`config.mk`:
```
export PLATFORM = asap7
export DESIGN_NAME = seq_comparator_flat
export DESIGN_NICKNAME = d
export VERILOG_FILES = /design/src/rtl/seq_comparator_pkg.sv /design/src/rtl/seq_comparator_if.sv /design/src/rtl/seq_comparator_chunk.sv /design/src/rtl/seq_comparator.sv /design/src/flat_wrapper.sv
export SDC_FILE = /design/constraint.sdc
export NUM_CORES = 1
export LEC_CHECK = 0
export BUFFER_PORTS_ARGS = -buffer_cell BUFx2_ASAP7_75t_R
export CORE_MARGIN = 1.5
export CORE_UTILIZATION = 55
export CORNER = WC
export DETAILED_ROUTE_END_ITERATION = 10
export PLACE_DENSITY = 0.76
export SLEW_MARGIN = 20
export SYNTH_ARGS = -nofsm -noshare
export SYNTH_HDL_FRONTEND = slang
export SYNTH_SLANG_ARGS = --single-unit
```
`constraint.sdc`:
```
# times in ps, capacitances in fF
create_clock -name clk -period 1210 [get_ports clk]
set_input_delay 181.5 -clock clk [delete_from_list [all_inputs] [get_ports clk]]
set_output_delay 181.5 -clock clk [all_outputs]
set_load 0.5 [all_outputs]
```
`src/rtl/seq_comparator_pkg.sv`:
```
// Shared types for the sequential comparator: FSM state encoding and
// one-hot result codes ordered {gt, eq, lt}.
package cmp_pkg;

    typedef enum logic [1:0] {
        IDLE,
        CMP,
        DONE
    } state_t;

    localparam logic [2:0] GT = 3'b100;
    localparam logic [2:0] EQ = 3'b010;
    localparam logic [2:0] LT = 3'b001;

endpackage

```
`src/rtl/seq_comparator_if.sv`:
```
// Request/result handshake bundle for seq_comparator.
interface seq_comparator_if #(
    parameter int unsigned WIDTH = 16
);
    logic             start_valid;
    logic             start_ready;
    logic [WIDTH-1:0] a;
    logic [WIDTH-1:0] b;
    logic             signed_mode;
    logic             res_valid;
    logic             res_ready;
    logic             a_gt_b;
    logic             a_eq_b;
    logic             a_lt_b;
    logic             busy;

    modport master (
        output start_valid, a, b, signed_mode, res_ready,
        input  start_ready, res_valid, a_gt_b, a_eq_b, a_lt_b, busy
    );

    modport slave (
        input  start_valid, a, b, signed_mode, res_ready,
        output start_ready, res_valid, a_gt_b, a_eq_b, a_lt_b, busy
    );
endinterface

```
`src/rtl/seq_comparator_chunk.sv`:
```
// Combinational unsigned magnitude compare of one CHUNK-bit slice.
module cmp_chunk #(
    parameter int unsigned CHUNK = 4
) (
    input  logic [CHUNK-1:0] x,
    input  logic [CHUNK-1:0] y,
    output logic             gt,
    output logic             eq,
    output logic             lt
);
    assign gt = (x > y);
    assign eq = (x == y);
    assign lt = (x < y);
endmodule

```
`src/rtl/seq_comparator.sv`:
```
// Multi-cycle magnitude comparator, one CHUNK-bit slice per cycle, MSB first.
// Define SEQ_COMPARATOR_EARLY_EXIT_EN to finish on the first differing slice.
module seq_comparator
    import cmp_pkg::*;
#(
    parameter int unsigned WIDTH = 16,
    parameter int unsigned CHUNK = 4
) (
    input logic           clk,
    input logic           rst,
    seq_comparator_if.slave cif
);
    localparam int unsigned NCHUNK = (CHUNK == 0) ? 1 : WIDTH / CHUNK;
    localparam int unsigned IDXW   = (NCHUNK > 1) ? $clog2(NCHUNK) : 1;
    localparam logic [WIDTH-1:0] MSB_MASK = {{(WIDTH-1){1'b0}}, 1'b1} << (WIDTH - 1);

    if ((CHUNK < 1) || ((WIDTH % ((CHUNK == 0) ? 1 : CHUNK)) != 0)) begin : g_bad_cfg
        $fatal(1, "seq_comparator: CHUNK must be >= 1 and divide WIDTH");
    end

    state_t           state_q, state_d;
    logic [WIDTH-1:0] a_q, b_q;
    logic [IDXW-1:0]  idx_q;
    logic             decided_q;
    logic [2:0]       res_q;
    logic [CHUNK-1:0] a_sl, b_sl;
    logic             c_gt, c_eq, c_lt;
    logic             last_chunk;

    always_comb begin
        a_sl = '0;
        b_sl = '0;
        for (int unsigned i = 0; i < NCHUNK; i++) begin
            if (idx_q == IDXW'(i)) begin
                a_sl = a_q[i*CHUNK +: CHUNK];
                b_sl = b_q[i*CHUNK +: CHUNK];
            end
        end
    end

    cmp_chunk #(.CHUNK(CHUNK)) u_chunk (
        .x  (a_sl),
        .y  (b_sl),
        .gt (c_gt),
        .eq (c_eq),
        .lt (c_lt)
    );

    assign last_chunk = (idx_q == '0);

    always_ff @(posedge clk) begin
        if (rst) state_q <= IDLE;
        else     state_q <= state_d;
    end

    always_comb begin
        state_d         = state_q;
        cif.start_ready = 1'b0;
        cif.res_valid   = 1'b0;
        cif.busy        = 1'b0;
        unique case (state_q)
            IDLE: begin
                cif.start_ready = 1'b1;
                if (cif.start_valid) state_d = CMP;
            end
            CMP: begin
                cif.busy = 1'b1;
`ifdef SEQ_COMPARATOR_EARLY_EXIT_EN
                if (last_chunk || !c_eq) state_d = DONE;
`else
                if (last_chunk) state_d = DONE;
`endif
            end
            DONE: begin
                cif.busy      = 1'b1;
                cif.res_valid = 1'b1;
                if (cif.res_ready) state_d = IDLE;
            end
            default: state_d = IDLE;
        endcase
        // Reset forces the idle-looking outputs even before the edge lands.
        if (rst) begin
            cif.start_ready = 1'b1;
            cif.res_valid   = 1'b0;
            cif.busy        = 1'b0;
        end
    end

    // Signed compare becomes unsigned once both sign bits are inverted.
    always_ff @(posedge clk) begin
        if (rst) begin
            a_q       <= '0;
            b_q       <= '0;
            idx_q     <= '0;
            decided_q <= 1'b0;
            res_q     <= '0;
        end else begin
            unique case (state_q)
                IDLE: begin
                    if (cif.start_valid) begin
                        a_q       <= cif.a ^ (cif.signed_mode ? MSB_MASK : '0);
                        b_q       <= cif.b ^ (cif.signed_mode ? MSB_MASK : '0);
                        idx_q     <= IDXW'(NCHUNK - 1);
                        decided_q <= 1'b0;
                        res_q     <= '0;
                    end
                end
                CMP: begin
                    if (!decided_q && !c_eq) begin
                        res_q     <= {c_gt, 1'b0, c_lt};
                        decided_q <= 1'b1;
                    end else if (last_chunk && !decided_q) begin
                        res_q <= EQ;
                    end
                    idx_q <= idx_q - 1'b1;
                end
                default: ;
            endcase
        end
    end

    assign cif.a_gt_b = |(res_q & GT) & ~rst;
    assign cif.a_eq_b = |(res_q & EQ) & ~rst;
    assign cif.a_lt_b = |(res_q & LT) & ~rst;
endmodule

```
`src/flat_wrapper.sv`:
```
// flat-port wrapper written by rule: the top's interface ports become plain ports
module seq_comparator_flat import cmp_pkg::*;
#(
    parameter int unsigned WIDTH = 16,
    parameter int unsigned CHUNK = 4
)
  (clk, rst, cif_start_valid, cif_a, cif_b, cif_signed_mode, cif_res_ready, cif_start_ready, cif_res_valid, cif_a_gt_b, cif_a_eq_b, cif_a_lt_b, cif_busy);
  seq_comparator_if #(.WIDTH(WIDTH)) cif_i ();
  input logic clk;
  input logic rst;
  input wire logic [$bits(cif_i.start_valid)-1:0] cif_start_valid;
  input wire logic [$bits(cif_i.a)-1:0] cif_a;
  input wire logic [$bits(cif_i.b)-1:0] cif_b;
  input wire logic [$bits(cif_i.signed_mode)-1:0] cif_signed_mode;
  input wire logic [$bits(cif_i.res_ready)-1:0] cif_res_ready;
  output wire logic [$bits(cif_i.start_ready)-1:0] cif_start_ready;
  output wire logic [$bits(cif_i.res_valid)-1:0] cif_res_valid;
  output wire logic [$bits(cif_i.a_gt_b)-1:0] cif_a_gt_b;
  output wire logic [$bits(cif_i.a_eq_b)-1:0] cif_a_eq_b;
  output wire logic [$bits(cif_i.a_lt_b)-1:0] cif_a_lt_b;
  output wire logic [$bits(cif_i.busy)-1:0] cif_busy;
  assign cif_i.start_valid = cif_start_valid;
  assign cif_i.a = cif_a;
  assign cif_i.b = cif_b;
  assign cif_i.signed_mode = cif_signed_mode;
  assign cif_i.res_ready = cif_res_ready;
  assign cif_start_ready = cif_i.start_ready;
  assign cif_res_valid = cif_i.res_valid;
  assign cif_a_gt_b = cif_i.a_gt_b;
  assign cif_a_eq_b = cif_i.a_eq_b;
  assign cif_a_lt_b = cif_i.a_lt_b;
  assign cif_busy = cif_i.busy;
  seq_comparator #(.WIDTH(WIDTH), .CHUNK(CHUNK)) u_core (.clk(clk), .rst(rst), .cif(cif_i));
endmodule
```
### Yosys cells after proc, flatten, opt, wreduce, memory -nomap -nowiden

Index checks and enable logic that the tools add are counted.

| storage, ports and cells | value |
|---|---|
| bits in registers | 40 |
| output and inout port bits | 6 |
| word-level logic and storage cells | 67 |

| cells by class | value |
|---|---|
| bitwise gates (word level) | 6 |
| reduce and logical (&&, ||, !) cells | 13 |
| add/subtract/negate cells | 1 |
| order comparisons | 2 |
| eq/ne operators | 11 |
| multiplexer cells | 28 |

Operator list:

| operator | count |
|---|---|
| 4-bit two-way mux | 8 |
| 16-bit bitwise XOR | 2 |
| 16-bit two-way mux | 1 |
| 3-bit two-way mux | 3 |
| 3-bit AND reduction | 3 |
| 1-bit two-way mux | 8 |
| 2-bit two-way mux | 4 |
| 2-bit == test (second input constant) | 3 |
| 2-bit one-hot mux with 3 select lines | 1 |
| 3-bit one-hot mux with 2 select lines | 1 |
| 2-bit by 1-bit == test with 1-bit output (second input constant) | 2 |
| 4-bit == test | 1 |
| 4-bit greater-than comparator | 1 |
| 2-bit zero test | 2 |
| 4-bit less-than comparator | 1 |
| 2-bit by 1-bit != test with 1-bit output (second input constant) | 2 |
| 2-bit != test (second input constant) | 2 |
| 2-bit one-hot mux with 2 select lines | 1 |
| 2-bit AND reduction | 2 |
| 1-bit AND | 3 |
| 3-bit by 1-bit != test with 1-bit output (second input constant) | 1 |
| 1-bit logical AND | 2 |
| 1-bit zero test | 2 |
| 1-bit one-hot mux with 2 select lines | 1 |
| other kinds (4) | 4 |

### Longest topological paths before layout

Gate-level depths: netlist of the first run.

| depth | value |
|---|---|
| depth in word-level cells | 10 |
| mapped depth | 8 |

### Cells and area by module

A second synthesis of the first run with hierarchy kept.

| unflattened totals | value |
|---|---|
| cell total of the unflattened synthesis | 263 |
| area total of the unflattened synthesis | 33.388 um^2 |

By module, submodules not included:

| module | times used | area an instance (um^2) | cells an instance |
|---|---|---|---|
| seq_comparator | 1 | 31.493 | 245 |
| cmp_chunk | 1 | 1.895 | 18 |

### Worst setup path before layout of the first run

Ideal clock, no wire load.

| timing path | value |
|---|---|
| path type | input port to output port |
| start | in rst |
| end | out cif_res_valid |
| data arrival time | 295.2 ps |
| slack | 733.3 ps |
| buffers on the path | 1 |
| stages | 3 |
| cells stage by stage | INVx1 > BUFx2 > AND3x1 |

| between the ends | value |
|---|---|
| word-level cells in the longest chain between the ends | 1 |

Ends and longest elaborated chain:

| what | RTL line | source |
|---|---|---|
| from (decl) | flat_wrapper.sv:10 | `input logic rst;` |
| 1-bit two-way mux | seq_comparator.sv:82 | `if (rst) begin` |
| to (decl) | flat_wrapper.sv:17 | `output wire logic [$bits(cif_i.res_valid)-1:0] cif_res_valid;` |

Every way passes these cells.

### Worst setup path after layout of the first run

Same ends and word-level chain as after synthesis.

==> results of run 1 <==
## critical path: stages
cell and delay [ps]:
BUFx2 49, INVx1 22, BUFx2 86, AND3x1 53, BUFx2 27
## per-stage QoR
stage          setup WS [ps]  power [mW]  utilization, %
3_3_place_gp             604      0.0637            59.2
5_1_grt                  591      0.0826            60.9
2_1_floorplan            733      0.0631               -
4_1_cts                  605      0.0797            60.4
3_5_place_dp             604      0.0639            59.2
6_report                 608      0.0796            60.9
## power breakdown
group	total [mW]	switching, mW	internal, mW
registers	0.0389	0.00365	0.0351
clock network	0.0167	0.00980	0.00693
logic	0.0240	0.0107	0.0131
total	0.0796	0.0241	0.0551
## per-layer routing
metal | vias up | track usage [%]
M7 | - | 0
M6 | 0 | 0
M5 | 0 | 2.53
M4 | 30 | 2.16
M3 | 88 | 10.8
M2 | 1126 | 13.0
M1 | 882 | -
## cell families (layout without fill, tap and decap cells)
kind of cell,after synthesis,after routing
adders and majority gates,2,2
DFF,40,40
and+or+nand+nor,71,71
buffers and inverters,67,73
AOI/OAI and AO/OA,78,78
xor gates and xnor gates,2,2
## sequential cells by signal, indices dropped and copies added, names as in the netlist
signal            flops
u_core.a_q           16
u_core.b_q           16
u_core.decided_q      1
u_core.idx_q          2
u_core.res_q          3
u_core.state_q        2
## cell type report
class,count,share of cell area (%)
Tap cell,56,4.59
Multi-Input combinational cell,153,48.2
Sequential cell,40,32.8
Clock buffer,7,1.80
Inverter,18,2.30
Clock inverter,1,0.205
Timing Repair Buffer,47,10.0
## worst paths after layout
kind | to | slack, ps | start
setup / recovery | cif_res_valid | 608 | rst
hold / removal | u_core.res_q[1] | 101 | u_core.res_q[1]
setup reg to reg | u_core.res_q[1] | 664 | u_core.idx_q[0]
hold reg to reg | u_core.res_q[1] | 101 | u_core.res_q[1]
## placed cells by master (no fill, tap or decap), types with 3 or more instances in the layout
| master | n |
|---|---|
| BUFx2 | 51 |
| NAND2x1 | 48 |
| AOI21x1 | 4 |
| DFFHQNx1 | 39 |
| AOI211x1 | 7 |
| AND2x2 | 7 |
| AND3x1 | 3 |
| OA211x2 | 44 |
| INVx1 | 16 |
| AO21x1 | 7 |
| NOR2x1 | 6 |
| AO211x2 | 8 |
==> flow_results.org, run 1 <==
** Detailed routing
- Total number of vias :: 2126
- The routed design has 520 um of wire.
- The detailed router finished its first iteration with 75 violations.
- Detailed routing placed a total of 33 um of wire on M4.
- Number of antenna-violating nets in the routed design :: 0
- Summed over all nets, wire length on M3 after detailed routing comes to 237 um.
- Top metal layer carrying routed signals :: M5
- # DRC :: 0
- The detailed router put a total of about 220 um of wire on M2.
- Vias/cell :: 6.60
- After detailed routing, the average wire length per cell comes to between 1.5 and 2 um.
- The first detailed-routing pass took 4 iterations.

** Clock network
- The number of clock buffers added by TritonCTS is 5.
- CTS placed an instance of BUFx2 at the clock tree root.
- Post-CTS setup buffer count :: 0
- Post-CTS sizing :: 0
- Clock slew seen by the registers of the worst setup and hold paths :: 53 ps
- The H-tree was split into 2 levels.
- Skew-Pair Late Insertion Delay :: 81 ps
- The longest clock path from root to sink contains 2 buffers.
- Hold repair after CTS inserted 0 buffers.
- The tree built by TritonCTS fans out to 40 sinks.
- Clock tree from TritonCTS :: done

** Min path
- Along the worst hold path, the cell count comes to 2.
- The min-delay analysis places its worst path in the category flip-flop to flip-flop.

** Synthesis
- Combinational family with the most area after synthesis :: compound AO/OA/AOI/OAI gates
- Per-instance average area after synthesis :: 0.128 um2
- Async set or reset register ratio after synthesis :: 0%
- Main flop type after synthesis :: DFFHQNx1
- After synthesis, the most frequently instantiated cells are 48 x NAND2x1, 46 x BUFx2, 44 x OA211x2, 40 x DFFHQNx1, 16 x INVx1.
- In this run the biggest area consumer among cell types represents 35.0% of the synthesized area.
- Most common cell in the netlist :: NAND2x1
- After synthesis, the cell types taking the most area are DFFHQNx1 35%, OA211x2 15%, NAND2x1 13%, BUFx2 10%, AO211x2 5.6%.
- Synthesis produced a netlist with a net count of 297.
- Summing the areas of all xor and xnor instances in the mapped netlist gives less than 1% of the synthesized area.
- For this run, the number of Yosys warnings is 1.
- Netlist cell types :: 26
- Synthesized-area fraction occupied by adder cells :: 0.788%
- Register bit count reported by yosys :: 40
- Of the synthesized area, sequential elements account for around a third.
- Post-synthesis instance area :: between 30 and 40 um2
- Summing the areas of all and, or, nand and nor instances in the mapped netlist gives 18.8% of the synthesized area.
- Of all cell types, the one taking the most synthesized area is DFFHQNx1.
- Compound-Gate Fraction of Synth Area :: 30.9%
- Number of instances in the synthesized netlist :: 260

** Finish
- Final #Nets :: 302
- The number of antenna diodes in the final layout is 0.
- Syn-to-layout area delta :: 6.79%
- Filler cells :: approximately 340
- Cell area after layout :: 35.6 um2
- Cells with a size suffix above 1 make up 46.6% of the layout.
- Registers take approximately 12 um2.
- Summing all multi-input logic gate instances after layout gives between 15 and 20 um2.
- Non-filler instance count after layout :: 322

** Critical path
- Peak fanout along the critical path :: 35
- STA puts the critical path data arrival time at 420 ps.
- Data on the critical path is required at its endpoint by 1029 ps.
- Worst Setup Start Kind :: input pin
- STA classifies the critical path endpoint as an output port.
- Worst Path Class, Setup :: input pin to output port
- Measured in cells, the most critical reg-to-reg path has a length of 6.

** Place
- Dpl cells :: 312
- Placed wire-length estimate after detailed placement :: 388 um
- Final weighted congestion in routability-driven placement :: slightly above 0.5
- Once placement finished, the instance area stood at 34.6 um2.
- Buffers placed on the I/O ports in this run total 42.

** Run
- Max-cap violations in this run came to 0.

** STA
- For the finished layout, the period the worst path requires is 602 ps.
- Number of failing hold endpoints at the final stage :: 0
- In the finished design, the share of the clock period the worst path needs comes to 49.7%.
- Final number of max-transition violations :: 0
- Worst clock skew :: between 9 and 10 ps
- Setup Viol. Count Final :: 0
- Fmax :: 1.66 GHz
- At the pin with the least slew margin, the transition time is 195 ps.
- Setup repair after global routing left no endpoint under its margin.
- Headroom to the max-slew limit came out at 39.1%.
- After routing, the total negative slack on setup checks comes to 0 ps.
- Smallest hold slack :: approximately 100 ps

** Pwr
- Maximum vdd drop :: 0.509 mV
- In this run the power density over the cells is between 2000 and 2500 mW/mm2.
- LEAKAGE :: 370 nW

** Die
- Initial cell density of the core :: 57.0%
- Total Die Area :: 116 um2
- Placeable Area :: 58.4 um2
- Number of placement rows :: 28
- DIE WIDTH :: 10.8 um
- Pin placement for this block handled 43 I/O pins.
- Die outline height :: ~11 um

** Global routing
- The via count of the first global-routing pass came to 2025.
- Global-route wire length before repair :: ~870 um
- Global routing consumed, over all layers together, 5.81% of the routing resources.
- After global routing the overflow that remains totals 0.
- Largest net degree at the start of global routing :: 39

** Status
- Run status :: complete, no violations
Note: power is estimated with default switching activity, not from simulation.
==> run 2: changes to the inputs <==
==> constraint.sdc (replaced) <==
# times in ps, capacitances in fF
create_clock -name clk -period 570 [get_ports clk]
set_input_delay 85.5 -clock clk [delete_from_list [all_inputs] [get_ports clk]]
set_output_delay 85.5 -clock clk [all_outputs]
set_load 0.5 [all_outputs]
==> run 2 against run 1 <==
Net effect: clock power increased to 3.0 times the previous value; wire length increased by 1.7%; sequential cell count unchanged; die area unchanged; setup slack got worse by 530 ps; core utilization increased by 0.55 points; clock-buffer cell count unchanged; highest routed layer unchanged.
==> flow_results.org, run 2 (synthesis gave the netlist of run 1 again) <==
** Die
- The die covers 116 um2.
- The floorplan step defined a core boundary enclosing 58.4 um2.
- Die outline height :: 10.8 um
- Once the floorplan was initialized, standard cells occupied 57.0% of the core.
- I/O Pins :: 43
- From left edge to right edge, the die measures ~11 um.
- Number of placement rows :: 28

** Finish
- In the final layout, the registers with the most flip-flops are u_core.a_q x16, u_core.b_q x16, u_core.res_q x3.
- The number of antenna diodes in the final layout is 0.
- Syn-to-layout area delta :: 7.75%
- Leaving out fill and tap cells, the most frequent cell in the layout is BUFx2.
- Share of layout cells above drive strength 1 :: a little under half
- After the last flow step, the layout net total stands at 303.
- The library cells used most frequently in the layout, excluding fill and tap cells, are 51 x BUFx2, 48 x NAND2x1, 44 x OA211x2, 39 x DFFHQNx1, 16 x INVx1.

** STA
- Crit share post-route :: approximately 86%
- After routing, the total negative slack on setup checks comes to 0 ps.
- Final number of max-transition violations :: 0
- The count of endpoints failing hold in the final timing report came to 0.
- Clock skew on the completed layout was measured at about 9.2 ps.
- Setup violations remaining at the end of the flow were counted as 0.
- Post-route setup slack :: approximately 80 ps
- Final worst path period need :: approximately 490 ps
- Setup repair after global routing left no endpoint under its margin.
- Derived from the worst setup path, the maximum achievable clock frequency is 2.04 GHz.
- In this run the tightest slew margin relative to its limit is 33.2%.
- The tightest hold path in the finished design has a slack of ~35 ps.
- For the pin with the worst max-slew slack, the measured transition is 214 ps.

** Clock network
- Clock slew seen by the registers of the worst setup and hold paths :: 62 ps
- Num Clock Sinks :: 40
- At the later pin of the worst-skew pair, clock insertion delay measures 82 ps.
- In this run the deepest clock path goes through 2 buffers.
- TritonCTS built the clock tree.
- H-tree Lvls :: 2
- Cell at the root of the clock tree :: BUFx2
- Post-CTS sizing :: 0
- Post-CTS timing repair inserted 0 buffers for setup.
- Clock tree synthesis inserted a total of 5 buffers.
- Post-cts hold buffer count :: 0

** Critical path
- For the worst setup path, the data arrival time is 548 ps.
- Worst Setup Start Kind :: flip-flop
- The worst setup path is captured at a flip-flop.
- R2R setup slack :: ~80 ps
- Crit Reg-Reg Endpoint :: u_core.res_q[0]
- Grouping stages by cell kind, the critical path spends the most delay in compound AO/OA/AOI/OAI gates.
- CP max-delay cell :: DFFHQNx2
- At the worst endpoint, the required time is 629 ps.
- Worst Path Class, Setup :: flip-flop to flip-flop
- Cell Chain, Critical Path :: BUFx3 > NAND2x1 > OA211x2 > OR4x1 > AOI211x1 > AO21x1 > AO32x1
- The number of buffers and inverters on the critical path is 1.
- Number of cell instances on the worst register-to-register path :: 7
- Peak fanout along the critical path :: 14
- Largest incremental delay on the critical path :: 129 ps
- The startpoint identified for the worst register-to-register timing path is u_core.idx_q[0].

** Pwr
- Power after layout :: about 180 uW
- Maximum vdd drop :: approximately 1.4 mV
- P per Cell Area :: about 5000 mW/mm2
- LEAKAGE :: 377 nW

** Detailed routing
- For this run, design rule violations remaining after detail routing come to 0.
- Drt first pass iters :: 3
- Wire per inst :: 1.64 um
- In the routed layout, each cell is associated on average with a via count of approximately 6.6.
- Final wirelength :: roughly 530 um
- Iter 0 DRT Violations :: 92
- Across all layers, the routed design uses 2136 vias.
- Number of antenna-violating nets in the routed design :: 0

** Place
- Input and output buffers added on the ports amount to 42.
- Final weighted congestion in routability-driven placement :: 0.513
- Setup slack at placement :: 86.1 ps
- Placed wire-length estimate after detailed placement :: a little over 400 um

** Min path
- Kind of path behind the tightest hold check :: input pin to flip-flop
- Worst Hold End :: u_core.state_q[0]
- HP Start :: rst
- Hold Path Cell Cnt :: 2

** Global routing
- Vias in the first global route :: 2012
- M2 demand-to-capacity share in global routing :: 12.5%
- Global routing used 5.89% of the available tracks.
- Global-route wire length before repair :: between 800 and 900 um
- For this run, global-route usage on M3 was measured as around 11%.
- Global routing used under 10% of the available M4 tracks.
- Largest net degree at the start of global routing :: 35
- Summed over all layers, the global routing overflow is 0.
- Most Used Layer, Global Route :: M2

** Run
- The tool flagged a number of max-cap violations equal to 0.

** Status
- The flow ran to the end, and the final reports show no timing, DRC or antenna violations.
[run 2: changes by cell type in the layout (fill, tap and decap cells not counted)]
cell / before / now
BUFx3: 0 / 2
BUFx6f: 2 / 0
BUFx24: 0 / 1
[run 2: cell type report]
type | count | area, um2
clock buffer | 7 | 1.01
clock inverter | 1 | 0.0729
fill | 335 | 22.5
inverter | 18 | 0.816
multi-input combinational | 153 | 17.1
sequential | 40 | 11.7
tap | 56 | 1.63
timing repair buffer | 48 | 3.53
[run 2: per-layer routing]
| layer | vias to the layer above | wire [um] |
|---|---|---|
| M7 | - | 0 |
| M6 | 0 | 0 |
| M5 | 0 | 29 |
| M4 | 31 | 48 |
| M3 | 95 | 238 |
| M2 | 1126 | 212 |
| M1 | 884 | - |
[run 2: per-stage QoR]
stage | cells | util, % | instance area (um2)
final | 323 | 61.5 | 35.9
after global routing | 323 | 61.5 | 35.9
after CTS | 323 | 61.5 | 35.9
after detailed placement | 315 | 59.6 | 34.8
after global placement | 315 | 59.6 | 34.8
after floorplan | 260 | - | 33.3
[run 2: worst max-delay path by stage]
stage	to	cells after the start	slack, ps	from
after floorplan	u_core.res_q[2]	8	118	u_core.idx_q[0]
after global placement	u_core.res_q[1]	7	91	u_core.idx_q[0]
after detailed placement	u_core.res_q[1]	7	86	u_core.idx_q[0]
after CTS	u_core.res_q[0]	7	81	u_core.idx_q[0]
after global routing	u_core.res_q[0]	7	62	u_core.idx_q[0]
final	u_core.res_q[0]	7	80	u_core.idx_q[0]
[run 2: report_power, final]
group          internal (mW)  switching, mW  leakage, nW  total [mW]
Combinational         0.0275         0.0241          244      0.0519
Clock                 0.0272         0.0221         19.9      0.0493
Sequential            0.0745        0.00616          113      0.0808
==> run 3: changes to the inputs <==
--- a/config.mk
+++ b/config.mk
@@ -10,6 +10,7 @@
 export CORE_UTILIZATION = 55
 export CORNER = WC
 export DETAILED_ROUTE_END_ITERATION = 10
+export GPL_TIMING_DRIVEN = 0
 export PLACE_DENSITY = 0.76
 export SLEW_MARGIN = 20
 export SYNTH_ARGS = -nofsm -noshare
==> run 3 against run 2 <==
Net effect: clock-buffer cell count up 1; cell area up 7.6%; total power down 4.9%; largest power group unchanged; global-route usage up 0.72 points; sequential power down 0.5%; first-iteration DRC count down 70%; wire length up 15%; combinational power up 16%.
==> flow_results.org, run 3 (synthesis gave the netlist of run 1 again) <==
** Status
- Run status :: complete, no violations

** Place
- Setup slack at placement :: 95.5 ps
- After detailed placement, the design holds a cell count of 358.
- The wire-length estimate of the detail-placed layout is 467 um.
- Final weighted congestion in routability-driven placement :: 0.527
- Input and output buffers added on the ports amount to between 40 and 50.
- Once placement finished, the instance area stood at 38.0 um2.

** Critical path
- Crit Reg-Reg Endpoint :: u_core.res_q[0]
- The startpoint identified for the worst register-to-register timing path is u_core.idx_q[1].
- Number of cell instances on the worst register-to-register path :: 7
- CP Data Arrival Time :: 550 ps
- Peak fanout along the critical path :: 10
- Worst Path Class, Setup :: flip-flop to flip-flop
- The worst setup path is launched from a flip-flop.
- Sort of element at the end of the critical path :: flip-flop
- Required time worst endpoint :: 633 ps
- Following the worst setup path forward leads to its endpoint at u_core.res_q[0].
- Startpoint of the worst setup timing path :: u_core.idx_q[1]
- R2R setup slack :: 82 ps

** Detailed routing
- Post-route M2 wirelength :: 241 um
- Summing over every cut layer, the via total after detailed routing is 2356.
- Summed over all layers, the routed wires come to 606 um.
- Dividing the detail-routed wire length by the instance count gives 1.66 um.
- The detail route stage leaves a number of antenna-violating nets equal to 0.
- For this run, design rule violations remaining after detail routing come to 0.
- Iter 0 DRT Violations :: 28
- Drt first pass iters :: 4
- Vias/cell :: approximately 6.4
- After detailed routing, the M4 layer carries 49 um of wire.
- M3 Wirelength :: 278 um

** Die
- Die outline height :: 10.8 um
- Once the floorplan was initialized, standard cells occupied 57.0% of the core.
- The floorplan step set the die width to 10.8 um.
- The floorplan has 28 rows.
- The die covers 116 um2.
- 43 I/O pins were placed.
- The total area inside the core boundary comes to 58.4 um2.

** Clock network
- Post-CTS sizing :: 0
- Clock slew seen by the registers of the worst setup and hold paths :: 55 ps
- H-tree Lvls :: 2
- Clock Path Buffers :: 2
- TritonCTS built the clock tree.
- The tree built by TritonCTS fans out to 40 sinks.
- In this run the clock root is driven by a BUFx2.
- Post-CTS setup buffer count :: 0
- Skew-Pair Late Insertion Delay :: 81 ps
- Buffers inserted during clock tree synthesis total 5.
- For this design, the CTS-stage hold fixing added 0 buffers.

** STA
- At the pin with the least slew margin, the transition time is between 80 and 90 ps.
- Dividing the final minimum period by the clock period gives 85.5%.
- Setup violations remaining at the end of the flow were counted as 0.
- Post-route setup slack :: 82.4 ps
- Setup repair after global routing left no endpoint under its margin.
- Headroom to the max-slew limit :: 71.9%
- Fmax :: 2.05 GHz
- Final worst path period need :: 488 ps
- The count of endpoints failing hold in the final timing report is 0.
- Setup_tns :: 0 ps
- On the final layout, the worst clock skew is 7.98 ps.
- The number of slew-limit violations in the final report is 0.
- Across all hold checks on the routed design, the worst slack comes to 41.5 ps.

** Pwr
- Maximum vdd drop :: 1.38 mV
- LEAKAGE :: 427 nW
- Overall power consumption after layout is estimated at 173 uW.
- P per Cell Area :: 4480 mW/mm2

** Finish
- Final #Nets :: 346
- Cell area after layout :: 38.6 um2
- Syn-to-layout area delta :: 16.0%
- Final core utilization :: 66.2%
- Antenna Cells :: 0
- After the flow finishes, the layout carries non-filler instances totaling about 370.
- Largest regs :: u_core.a_q x16, u_core.b_q x16, u_core.res_q x3
- Most used cells in the layout excluding fill and tap cells :: 95 x BUFx2, 48 x NAND2x1, 44 x OA211x2, 40 x DFFHQNx1, 16 x INVx1
- Most common library cell in the layout ignoring fill and taps :: BUFx2
- In the final layout, the share of cells above drive strength 1 is a little over half.

** Min path
- The worst hold path belongs to the class input pin to flip-flop.

** Global routing
- The total overflow left after global routing is 0.
- The via count of the first global-routing pass came to between 2000 and 2500.
- Largest net degree at the start of global routing :: 12
- Global-route wire length before repair :: 976 um
- Overall routing resource usage :: 6.61%

** Run
- Maxcap violations :: 0
## run 3: cell types whose count changed in the layout (fill, tap and decap cells not counted)
cell / previous run / this run
BUFx2: 51 / 95
BUFx10: 1 / 0
BUFx24: 1 / 0
BUFx4f: 0 / 1
BUFx6f: 0 / 1
DFFHQNx1: 39 / 40
DFFHQNx2: 1 / 0
INVx3: 1 / 0
## run 3: metal layers
| metal | vias up | share of wire (%) | track usage, % |
|---|---|---|---|
| M1 | 970 | - | - |
| M2 | 1226 | 40 | 14.0 |
| M3 | 124 | 46 | 12.9 |
| M4 | 36 | 8.1 | 2.16 |
| M5 | 0 | 6.1 | 3.19 |
| M6 | 0 | 0 | 0 |
| M7 | - | 0 | 0 |
## run 3: worst max-delay path: stages (launching register included)
cell and delay [ps]:
DFFHQNx1 118, INVx2 49, OA211x2 79, OR4x1 71
AOI211x1 34, AO21x1 48, AO32x1 43, BUFx3 25
## run 3: where the power goes
group	internal [mW]	switching, mW	total [mW]
clock	0.0121	0.0205	0.0326
combinational	0.0327	0.0271	0.0601
sequential	0.0744	0.00586	0.0804
## run 3: area by class of cell
cell class / instances / area [um2]
fill: 312 / 19.8
multi-input combinational: 153 / 17.1
sequential: 40 / 11.7
buffer: 49 / 3.67
timing repair buffer: 42 / 3.06
tap: 56 / 1.63
inverter: 18 / 0.816
clock buffer: 8 / 0.627
## run 3: worst min path at each step
stage | startpoint | endpoint | cells past startpoint
floorplan | u_core.res_q[1] | u_core.res_q[1] | 2
finish | cif_res_ready | u_core.state_q[1] | 3
detailed placement | u_core.res_q[1] | u_core.res_q[1] | 2
global placement | u_core.res_q[1] | u_core.res_q[1] | 2
CTS | cif_res_ready | u_core.state_q[1] | 3
global route | cif_res_ready | u_core.state_q[1] | 3
